===== config.mk =====
export PLATFORM = asap7
export DESIGN_NAME = rem_seq_ctrl
export DESIGN_NICKNAME = d
export VERILOG_FILES = /design/src/rtl/rem_seq_ctrl.sv
export SDC_FILE = /design/constraint.sdc
export NUM_CORES = 1
export LEC_CHECK = 0
export BUFFER_PORTS_ARGS = -buffer_cell BUFx3_ASAP7_75t_R
export CORE_MARGIN = 0.75
export CORE_UTILIZATION = 35
export CORNER = BC
export CTS_CLUSTER_DIAMETER = 10
export CTS_CLUSTER_SIZE = 25
export DETAILED_ROUTE_END_ITERATION = 6
export SYNTH_ARGS = -nofsm -noshare
export SYNTH_HDL_FRONTEND = slang
export SYNTH_SLANG_ARGS = --single-unit

===== constraint.sdc =====
# times in ps, capacitances in fF
create_clock -name clk -period 160 [get_ports clk]
set_clock_uncertainty 5 [all_clocks]
set_input_delay 0 -clock clk [delete_from_list [all_inputs] [get_ports clk]]
set_output_delay 0 -clock clk [all_outputs]
set_load 1 [all_outputs]

===== src/rtl/rem_seq_ctrl.sv =====
// rem_seq_ctrl: sequential sign-magnitude divider; a restoring shift-subtract loop
// retires one quotient bit per cycle, with a valid/ready handshake on both sides.
module rem_seq_ctrl #(
    parameter int W = 3
) (
    input  logic         clk,
    input  logic         rst,
    input  logic         start_valid,
    output logic         start_ready,
    input  logic [W-1:0] op_a,
    input  logic [W-1:0] op_b,
    output logic         res_valid,
    input  logic         res_ready,
    output logic [W:0]   rem_out,
    output logic [W:0]   quo_out,
    output logic         negF,
    output logic         zerF,
    output logic         DZF,
    output logic         busy
);
    localparam int M = W - 1;
    localparam int CW = (M > 1) ? $clog2(M) : 1;

    typedef enum logic [1:0] {IDLE, LOAD, ITER, DONE} state_t;

    state_t state, stateNext;
    logic [W-1:0] aReg, bReg;
    logic [M-1:0] partRem, quoShift, partRemNext, quoShiftNext;
    logic [CW-1:0] cnt;
    logic [M:0] shifted;
    logic quoBit, remSign, quoSign, divZero;

    // The quotient register starts as the dividend and shifts its bits out MSB first.
    always_comb begin
        divZero = bReg[M-1:0] == '0;
        shifted = {partRem, quoShift[M-1]};
        quoBit = shifted >= {1'b0, bReg[M-1:0]};
        partRemNext = quoBit ? M'(shifted - {1'b0, bReg[M-1:0]}) : shifted[M-1:0];
        quoShiftNext = M'({quoShift, quoBit});
        remSign = aReg[W-1] && partRemNext != '0;
        quoSign = (aReg[W-1] ^ bReg[W-1]) && quoShiftNext != '0;
    end

    always_comb begin
        stateNext = state;
        case (state)
            IDLE: stateNext = start_valid ? LOAD : IDLE;
            LOAD: stateNext = divZero ? DONE : ITER;
            ITER: stateNext = (cnt == '0) ? DONE : ITER;
            DONE: stateNext = res_ready ? IDLE : DONE;
            default: stateNext = IDLE;
        endcase
    end

    always_ff @(posedge clk or posedge rst) begin
        if (rst) state <= IDLE;
        else state <= stateNext;
    end

    always_ff @(posedge clk or posedge rst) begin
        if (rst) begin
            aReg <= '0;
            bReg <= '0;
            partRem <= '0;
            quoShift <= '0;
            cnt <= '0;
            rem_out <= '0;
            quo_out <= '0;
            zerF <= 1'b0;
            DZF <= 1'b0;
        end else begin
            case (state)
                IDLE: begin
                    if (start_valid) begin
                        aReg <= op_a;
                        bReg <= op_b;
                    end
                end
                LOAD: begin
                    partRem <= '0;
                    quoShift <= aReg[M-1:0];
                    cnt <= CW'(M - 1);
                    if (divZero) begin
                        rem_out <= '0;
                        quo_out <= '0;
                        zerF <= 1'b1;
                        DZF <= 1'b1;
                    end
                end
                ITER: begin
                    partRem <= partRemNext;
                    quoShift <= quoShiftNext;
                    cnt <= cnt - 1'b1;
                    if (cnt == '0) begin
                        rem_out <= {remSign, 1'b0, partRemNext};
                        quo_out <= {quoSign, 1'b0, quoShiftNext};
                        zerF <= partRemNext == '0;
                        DZF <= 1'b0;
                    end
                end
                default: ;
            endcase
        end
    end

    assign start_ready = state == IDLE;
    assign busy = state != IDLE;
    assign res_valid = state == DONE;
    assign negF = rem_out[W];
endmodule


**Word-level counts from Yosys, hierarchy flattened**

Cells that the tools add are included.

- Register bits after elaboration: 23
- Bits in latches: 0
- Memory bits (writable): 0
- Bits in read-only memories: 0
- Memories kept: 0

- $add $sub $neg: 2
- $mul: 0
- Divide/modulo/power cells: 0
- Order comparisons: 1
- Eq/ne operators: 5
- Shifts and indexed selects: 0
- Mux-type cells: 19
- Bitwise operators: 1
- Reduce and logical (&&, ||, !) cells: 11

Operators with widths:

| operator | count |
|---|---|
| $pmux 4 s2 | 2 |
| $mux 4 | 3 |
| $pmux 2 s2 | 2 |
| $pmux 2 s4 | 1 |
| $reduce_bool 2->1 | 4 |
| $logic_not 2->1 | 3 |
| $mux 1 | 6 |
| $pmux 1 s2 | 3 |
| $eq 2x2->1 const B | 2 |
| $mux 2 | 2 |
| $ne 2x2->1 const B | 2 |
| $ge 3x2->1 | 1 |
| $reduce_and 3->1 | 1 |
| $eq 2x1->1 const B | 1 |
| $logic_and 1x1->1 | 2 |
| $reduce_and 2->1 | 1 |
| $sub 2x2->2 | 1 |
| $sub 1x1->1 const B | 1 |
| $xor 1x1->1 | 1 |

**Logic depth before layout (Yosys ltp)**

Gate-level depths: netlist of run 1.

- Word-level depth: 6
- Gate-level depth with buffers: 6
- Depth with buffers taken out: 5

**Worst setup path after synthesis of run 1**

No wires, ideal clock.

- Path type: reg-to-reg
- Start point: register quoShift[1]
- End point: register rem_out[3]
- Arrival time: 151.6 ps
- Required time: 139.3 ps
- Slack: -12.3 ps
- Cell stages (with the launch flop): 5
- Path buffers: 0
- Clock period less this slack: 172.3 ps
- Cells stage by stage: DFFASRHQNx1 > OA211x2 > OR3x2 > OA211x2 > OAI22x1

- Cells in the longest elaborated chain, start to end: 6

RTL lines:

| item | RTL line | RTL |
|---|---|---|
| start: declaration | 28 | `logic [M-1:0] partRem, quoShift, partRemNext, quoShiftNext;` |
| start signal: assignment | 81 | `quoShift <= aReg[M-1:0];` |
| start signal: assignment | 92 | `quoShift <= quoShiftNext;` |
| $ge 3x2->1 / $sub 2x2->2 (equally long branches) | 37, 38 |  |
| $mux 2 * | 38 | `partRemNext = quoBit ? M'(shifted - {1'b0, bReg[M-1:0]}) : shifted[M-1:0];` |
| $reduce_bool 2->1 * | 40 | `remSign = aReg[W-1] && partRemNext != '0;` |
| $logic_and 1x1->1 * | 40 |  |
| $mux 4 * | 94 | `if (cnt == '0) begin` |
| $pmux 4 s2 * | 72 | `case (state)` |
| end signal: assignment | 95 | `rem_out <= {remSign, 1'b0, partRemNext};` |
| end: declaration | 14 | `output logic [W:0] rem_out,` |

Mark *: on every way between the ends. The rest lies on a longest branch, timed or not. The select of a mux whose other input is x is not followed.
A chain may end at the register's enable or synchronous reset.

**Worst setup path in the final report of run 1**

Same ends and word-level chain as after synthesis.

==> impl_metrics.ini, run 1 <==
[status]
status = complete, but fails checks
failed_checks = setup timing

[synth]
synth_comb_area_leader = compound AO/OA/AOI/OAI gates
yosysTopAreaCell = DFFASRHQNx1
synth-seq-cells = 21
yosysSeqAreaShare_pct = 46.8
yosysWarnings = 1
synth.distinct_cells = 31
syn_avg_cell_area_um2 = 0.143
synthCells = 119
syn-cell-area_um2 = 17.0
ys.flop_type = DFFASRHQNx1
synth.area.top_cells = DFFASRHQNx1 47%, OA21x2 6.6%, AO21x1 5.7%, INVx1 4.6%, OAI22x1 3.4%
yosysTopAreaCellShare_pct = 46.8
yosys.area_share.simple_pct = 14.2
synth_compound_area_share_pct = 26.4
synth_fa_ha_area_share_pct = 0
async_flop_share_pct = 100
synth-xor-area-share_pct = 1.89

[setup_path]
critPathRequiredTime_ps = 178
worstSetupStartpointType = flop
reg2reg_to = rem_out[3]
r2r-start = quoShift[1]
worstPathArrival_ps = 199
r2r_cells = 4
cp-end-kind = flop
cp_max_fo = 6
reg2reg_setup_slack_ps = -21
path_class = flop to flop

[cells_and_area]
fin_area_um2 = 25.6
nets = 224
fin_util_pct = 54.9
diodes = 0
final_layout_size_suffix_gt1_share_pct = 52.6
syn2layout_area_growth_pct = 50.7
final_cells = 263

[route]
drtPass1Iterations = 4
vias = 1397
wl_per_cell_um = 1.25
routed_wirelength_um = 330
drt_iter0_markers = 6
vias_per_cell = 5.31
drtAntennaViolNets = 0
drc_errors = 0

[clocking]
cts_made_buffers = 3
cts_tree = built
clock-root-buffer = BUFx2
clk_transition_reported_paths_ps = 28
clk_latency_ps = 35
htreeDepth = 1
clock_sinks = 21
clk_path_buf_depth = 2

[sta]
tightest_slew_ps = 128
slew_headroom_pct = 59.9
hold_violations = 0
fmax_mhz = 5520
layout_min_cycle_time_ps = 181
finalSetupViolCount = 9
slew_viol_final = 0
fin_crit_sh_pct = 113
rsz0062_at_grt = true
setup_ws_ps = -21.0

[power]
pwr-share-comb_pct = 63.1
ir_drop_mv = 9.83
p_seq_share_pct = 28.0
power_frac_clock_pct = 8.9
power.internal_uw = 940
p_sw_share_pct = 36.5
p_per_area_mw_per_mm2 = 57800
leakagePower_uw = 0.0132
p_total_uw = 1480
power_switching_uw = 539

[grt]
grt_pass1_vias = 1345
grt_max_degree = 22
grt.total_usage_pct = 6.27
grt_pass1_wl_um = 561
overflow = 0

[floorplanning]
die_x_um = 8.47
io_pins = 24
initial_core_util_pct = 36.4
core_um2 = 46.7
die-area_um2 = 71.7
row_count = 25
die-height_um = 8.47

[worst_hold_path]
hold_class = input pin to flop
holdPathStages = 4
holdPathEnd = state[0]
holdCritStartpoint = start_valid

[placed_design]
post-place-ws_ps = -15.7
place.gp.congestion = 0.488
hpwl_um = 244
port_buffers = 21
placed_area_um2 = 22.6
dp.cells = 226

[job]
maxCapViolCount = 0
==> per-stage QoR <==
step                      TNS, ps  hold WS, ps
final                       -99.6         3.13
after global routing         -143         2.69
after CTS                   -89.3         3.03
after detailed placement    -80.7         10.6
after global placement      -55.1         10.5
after floorplan             -37.7       -0.117
==> placed cells by master, fill, tap and decap left out, types with 4 or more instances in the layout <==
cell type    instances
DFFASRHQNx1         21
BUFx3               49
INVx1               17
OR4x1                4
AO21x1              11
NAND2x1              6
OA21x2              11
BUFx2               28
OAI21x1              4
OA211x2              5
OAI22x1              4
TIEHIx1             21
==> state kept, by name (all words and copies together), names as in the netlist <==
register  count
rem_out       3
DZF           1
aReg          3
partRem       2
quo_out       3
state         2
bReg          3
quoShift      2
zerF          1
cnt           1
==> repair_timing <==
item                       in CTS  in global routing
resized for setup               3                  0
gates cloned                    1                  0
hold endpoints to repair       29                  0
pin swaps                       7                  7
hold buffers                   25                  0
setup buffers                   5                  2
setup endpoints to repair      15                 16
==> cells by family (layout without fill, tap and decap cells) <==
group | Yosys count | after routing
AO/OA/AOI/OAI | 40 | 40
AND/OR/NAND/NOR | 25 | 26
other | 2 | 23
XOR/XNOR | 2 | 2
buffers and inverters | 29 | 101
flip-flops | 21 | 21
==> synth_stat cells, drive strengths merged (2+ instances only) <==
cell	count
AND2	2
AND3	2
AO21	11
BUF	7
DFFASRHQN	21
INV	22
NAND2	8
NOR2	3
OA21	11
OA211	5
OAI21	4
OAI22	4
OR3	5
OR4	4
==> worst max-delay path by stage <==
stage               cells after the start          to         from  slack [ps]
finish                                  4  rem_out[3]  quoShift[1]         -21
global route                            4  rem_out[3]  quoShift[1]         -25
CTS                                     4  rem_out[3]  quoShift[1]         -20
detailed placement                      4  rem_out[3]  quoShift[1]         -16
global placement                        4  rem_out[3]  quoShift[1]         -13
floorplan                               4  rem_out[3]  quoShift[1]         -12
==> metal layers <==
| metal | vias to the layer above | routed length [µm] | share of wire, % | global-route usage, % |
|---|---|---|---|---|
| M1 | 560 | - | - | - |
| M6 | 0 | 0 | 0 | 0 |
| M2 | 765 | 120 | 36 | 12.6 |
| M5 | 0 | 5 | 1.5 | 1.39 |
| M4 | 11 | 25 | 7.6 | 1.80 |
| M7 | - | 0 | 0 | 0 |
| M3 | 61 | 179 | 54 | 14.3 |
==> cell type report <==
cell class / instances / area, µm²
Clock buffer: 4 / 0.452
Fill cell: 245 / 21.0
Inverter: 22 / 1.11
Multi-Input combinational cell: 68 / 7.38
Sequential cell: 21 / 7.96
Tap cell: 50 / 1.46
Tie cell: 23 / 1.01
Timing Repair Buffer: 75 / 6.25
==> worst max-delay path, stage by stage (launching register included) <==
cell and delay, ps:
DFFASRHQNx1 60, OA211x2 38, OR3x2 26, OA211x2 29, OAI22x1 11
==> power by group through the flow <==
stage	Sequential, µW	Combinational [µW]	Clock (µW)
2_1_floorplan	417	614	0
3_3_place_gp	420	858	0
3_5_place_dp	423	866	0
4_1_cts	414	928	132
5_1_grt	422	976	137
6_report	414	934	132
No activity file was read; power rests on OpenSTA's default activity.
==> inputs of run 2 (changes only) <==
- MAX_ROUTING_LAYER: unset -> M5
- clock period: 160 -> 176 ps (I/O delays scaled with it)
==> impl_metrics.ini, run 2 (synthesized netlist as in run 1, its figures left out) <==
[sta]
hold_violations = 0
fin_crit_sh_pct = 103
rsz0062_at_grt = true
finalSetupTns_ps = -7.37
tightest_slew_ps = 131
setup_ws_ps = -4.65
fmax_mhz = 5540
slew_viol_final = 0
finalSetupViolCount = 2
slew_headroom_pct = 59.0
layout_min_cycle_time_ps = 181

[clocking]
htreeDepth = 1
cts_tree = built
clk_path_buf_depth = 2
clk_transition_reported_paths_ps = 26
cts.repair.resized = 0
cts_made_buffers = 3
clock-root-buffer = BUFx2
clk_latency_ps = 35
clock_sinks = 21

[grt]
overflow = 0
grt_pass1_wl_um = 522
grt.total_usage_pct = 7.52
grt_max_degree = 22
grt_pass1_vias = 1268

[floorplanning]
row_count = 25
die_x_um = 8.47
die-height_um = 8.47
die-area_um2 = 71.7
core_um2 = 46.7
io_pins = 24
initial_core_util_pct = 36.4

[power]
leakagePower_uw = 0.0114
p_total_uw = 1190
p_per_area_mw_per_mm2 = 50300
ir_drop_mv = 7.70

[route]
vias = 1275
vias_per_cell = 5.23
drtPass1Iterations = 2
wl_m2_um = 119
drt_iter0_markers = 33
wl_per_cell_um = 1.22
drc_errors = 0
routed_wirelength_um = 297
drtAntennaViolNets = 0
wl_m3_um = 150
m4_length_um = 20

[cells_and_area]
diodes = 0
final_cell_mix = 33 x BUFx3, 28 x BUFx2, 21 x DFFASRHQNx1, 21 x TIEHIx1, 18 x INVx1
layout_commonest_cell = BUFx3
final_layout_size_suffix_gt1_share_pct = 47.4
final_cells = 244
nets = 205
syn2layout_area_growth_pct = 39.0

[status]
status = complete, but fails checks
failed_checks = setup timing

[setup_path]
critPathRequiredTime_ps = 192
worstSetupStartpointType = flop
cp-end-kind = flop
worstPathArrival_ps = 197
cp_max_fo = 6
path_class = flop to flop
cp_common_cell = OA211x2
reg2reg_setup_slack_ps = -5
cpPeakStageDelay_ps = 59
cp_cell_sequence = OA211x2 > OR3x2 > OA211x2 > OAI22x1
cpMaxStageDelayCell = DFFASRHQNx1

[placed_design]
place.gp.congestion = 0.545
port_buffers = 21
hpwl_um = 222
dp.cells = 215

[job]
maxCapViolCount = 0

[worst_hold_path]
hold_class = input pin to async pin
==> run 2: changes by cell type in the layout (fill, tap and decap cells not counted) <==
cell     before  now
BUFx3        49   33
INVx1        17   18
BUFx12        1    0
INVx6         1    0
BUFx6f        1    0
INVx3         1    0
NAND2x2       3    2
INVx4         0    1
==> run 2: power by group <==
part	internal, µW	switching (µW)	leakage, µW
Combinational	405	311	0.00875
Sequential	299	88.0	0.00245
Clock	30.5	54.6	0.000174
Total	734	454	0.0114
==> run 2: what timing repair did <==
item                       4_1_cts  5_1_grt
pin swaps                        2        5
hold endpoints to repair        29        0
hold buffers                    24        0
setup endpoints to repair        2        5
setup buffers                    0        1
cloned                           0        0
==> run 2: path summary, 6_finish.rpt <==
check	start	depth (start not counted)	end
worst max-delay path	quoShift[1]	4	rem_out[3]
worst min-delay path	rst	3	aReg[1]
worst max register to register	quoShift[1]	4	rem_out[3]
worst min register to register	quo_out[1]	1	quo_out[1]
max in group asynchronous	rst	3	rem_out[1]
min in group clk	start_valid	4	state[0]
==> run 2: area by class of cell <==
type,instances,area [µm²]
Fill cell,241,23.0
Sequential cell,21,7.96
Multi-Input combinational cell,67,7.23
Timing Repair Buffer,57,4.64
Tap cell,50,1.46
Inverter,22,1.05
Tie cell,23,1.01
Clock buffer,4,0.292
==> run 2: layer usage <==
metal	GRT usage [%]	vias to the layer above	part of all wire, %
M1	-	521	-
M7	-	-	0
M4	1.26	9	6.7
M2	12.9	691	40
M3	12.0	54	51
M6	-	0	0
M5	1.83	0	2.4
==> run 2: critical path, delay by kind of cell, from the launching register on <==
kind,cells,cell delay (ps)
simple gates,1,25
compound gates,3,77
flops,1,59
==> run 2: metrics by stage <==
stage               area, µm²  setup slack (ps)  util [%]  hold slack, ps
global placement         21.5              2.12      46.1            10.5
CTS                      23.5             -4.97      50.5            1.25
finish                   23.6             -4.65      50.7          0.0863
floorplan                17.9              3.72         -          -0.117
global route             23.6             -8.83      50.7            1.78
detailed placement       21.5            -0.414      46.1            10.6
==> inputs of run 3 (changes only) <==
- CTS_BUF_LIST: unset -> BUFx8_ASAP7_75t_R BUFx16f_ASAP7_75t_R
- SKIP_LAST_GASP: unset -> 1
==> impl_metrics.ini, run 3 (synthesized netlist as in run 1, its figures left out) <==
[grt]
grt_pass1_vias = 1258
overflow = 0
grt_max_degree = 22
grt.total_usage_pct = 7.55
grt_pass1_wl_um = 523

[power]
p_per_area_mw_per_mm2 = 51800
leakagePower_uw = 0.0116
ir_drop_mv = 8.46

[sta]
rsz0062_at_grt = true
fmax_mhz = 5620
tightest_slew_ps = 131
slew_viol_final = 0
slew_headroom_pct = 59.0
hold_slack_ps = 0.234
finalSetupViolCount = 2
finalSetupTns_ps = -3.56
layout_min_cycle_time_ps = 178
hold_violations = 0
setup_ws_ps = -1.95
fin_crit_sh_pct = 101

[setup_path]
cp-end-kind = flop
critPathRequiredTime_ps = 191
r2r-start = quoShift[1]
path_class = flop to flop
worstSetupStartpointType = flop
worstPathArrival_ps = 193
cp_max_fo = 6
startpoint = quoShift[1]

[job]
maxCapViolCount = 0

[clocking]
cts_tree = built
clock_sinks = 21
clk_latency_ps = 34
clock-root-buffer = BUFx8
cts.repair.resized = 0
clk_transition_reported_paths_ps = 12
clk_path_buf_depth = 2
htreeDepth = 1
cts_made_buffers = 3

[cells_and_area]
fin_util_pct = 50.9
final_cell_mix = 32 x BUFx3, 23 x BUFx2, 21 x DFFASRHQNx1, 21 x TIEHIx1, 19 x INVx1
diodes = 0
num-fill-cells = 243
nets = 203
final_layout_size_suffix_gt1_share_pct = 46.4
syn2layout_area_growth_pct = 39.7
regArea_um2 = 7.96
multi_input_area_um2 = 7.23
layout_commonest_cell = BUFx3

[status]
failed_checks = setup timing
status = complete, but fails checks

[route]
routed_wirelength_um = 297
drtAntennaViolNets = 0
wl_per_cell_um = 1.23
drtPass1Iterations = 2
vias = 1270
drt_iter0_markers = 44
drc_errors = 0
vias_per_cell = 5.25

[placed_design]
hpwl_um = 222
port_buffers = 21
place.gp.congestion = 0.545

[floorplanning]
io_pins = 24
core_um2 = 46.7
die-area_um2 = 71.7
initial_core_util_pct = 36.4
row_count = 25
die-height_um = 8.47
die_x_um = 8.47

[worst_hold_path]
hold_class = input pin to flop
holdCritStartpoint = start_valid
run 3: cell count changes in the layout (fill, tap and decap cells not counted):
| cell | previous run | this run |
|---|---|---|
| BUFx8 | 0 | 3 |
| BUFx3 | 33 | 32 |
| INVx1 | 18 | 19 |
| BUFx2 | 28 | 23 |
run 3: cell type report:
cell class / count / area share [%]
tie cells: 23 / 4.24
clock buffers: 3 / 2.21
multi-input cells: 67 / 30.4
clock inverters: 1 / 0.184
inverters: 22 / 4.42
repair buffers: 55 / 18.8
flip-flops and latches: 21 / 33.5
well taps: 50 / 6.14
run 3: worst paths after layout:
check	slack, ps	depth (start not counted)	to
setup / recovery	-2	4	rem_out[3]
hold / removal	0.2	4	bReg[0]
setup reg to reg	-2	4	rem_out[3]
hold reg to reg	34	1	quo_out[1]
max in group asynchronous	143	3	rem_out[1]
min in group asynchronous	4	3	bReg[2]
run 3: power by group:
| group | switching [µW] | internal [µW] |
|---|---|---|
| clock network | 57.4 | 78.8 |
| logic | 309 | 396 |
| registers | 88.3 | 301 |
| total | 455 | 776 |
run 3: stage by stage:
step / cells / setup slack [ps] / instance area [µm²] / power (µW)
5_1_grt: 242 / -6.23 / 23.8 / 1280
3_3_place_gp: 215 / 2.12 / 21.5 / 1080
3_5_place_dp: 215 / -0.414 / 21.5 / 1090
6_report: 242 / -1.95 / 23.8 / 1230
4_1_cts: 242 / -2.40 / 23.8 / 1240
2_1_floorplan: 140 / 3.72 / 17.9 / 935
run 3: timing repair:
item | in CTS | in global routing
pin swaps | 0 | 4
cloned | 0 | 0
hold endpoints to repair | 29 | 0
setup endpoints to repair | 2 | 3
hold buffers | 23 | 0
setup buffers | 0 | 0
run 3: critical path: stages, from the launching register on:
cell and delay, ps:
DFFASRHQNx1 56, OA211x2 36, OR3x2 25, OA211x2 30, OAI22x1 11
run 3: per-layer routing:
layer  global-route usage [%]  share of wire, %  routed length, µm  vias to the layer above
M1                          -                 -                  -                      517
M2                       13.0                41                121                      687
M3                       11.9                50                149                       57
M4                       1.44               6.4                 19                        9
M5                       1.83               2.4                  7                        0
M6                          -                 0                  0                        0
M7                          -                 0                  0                        -
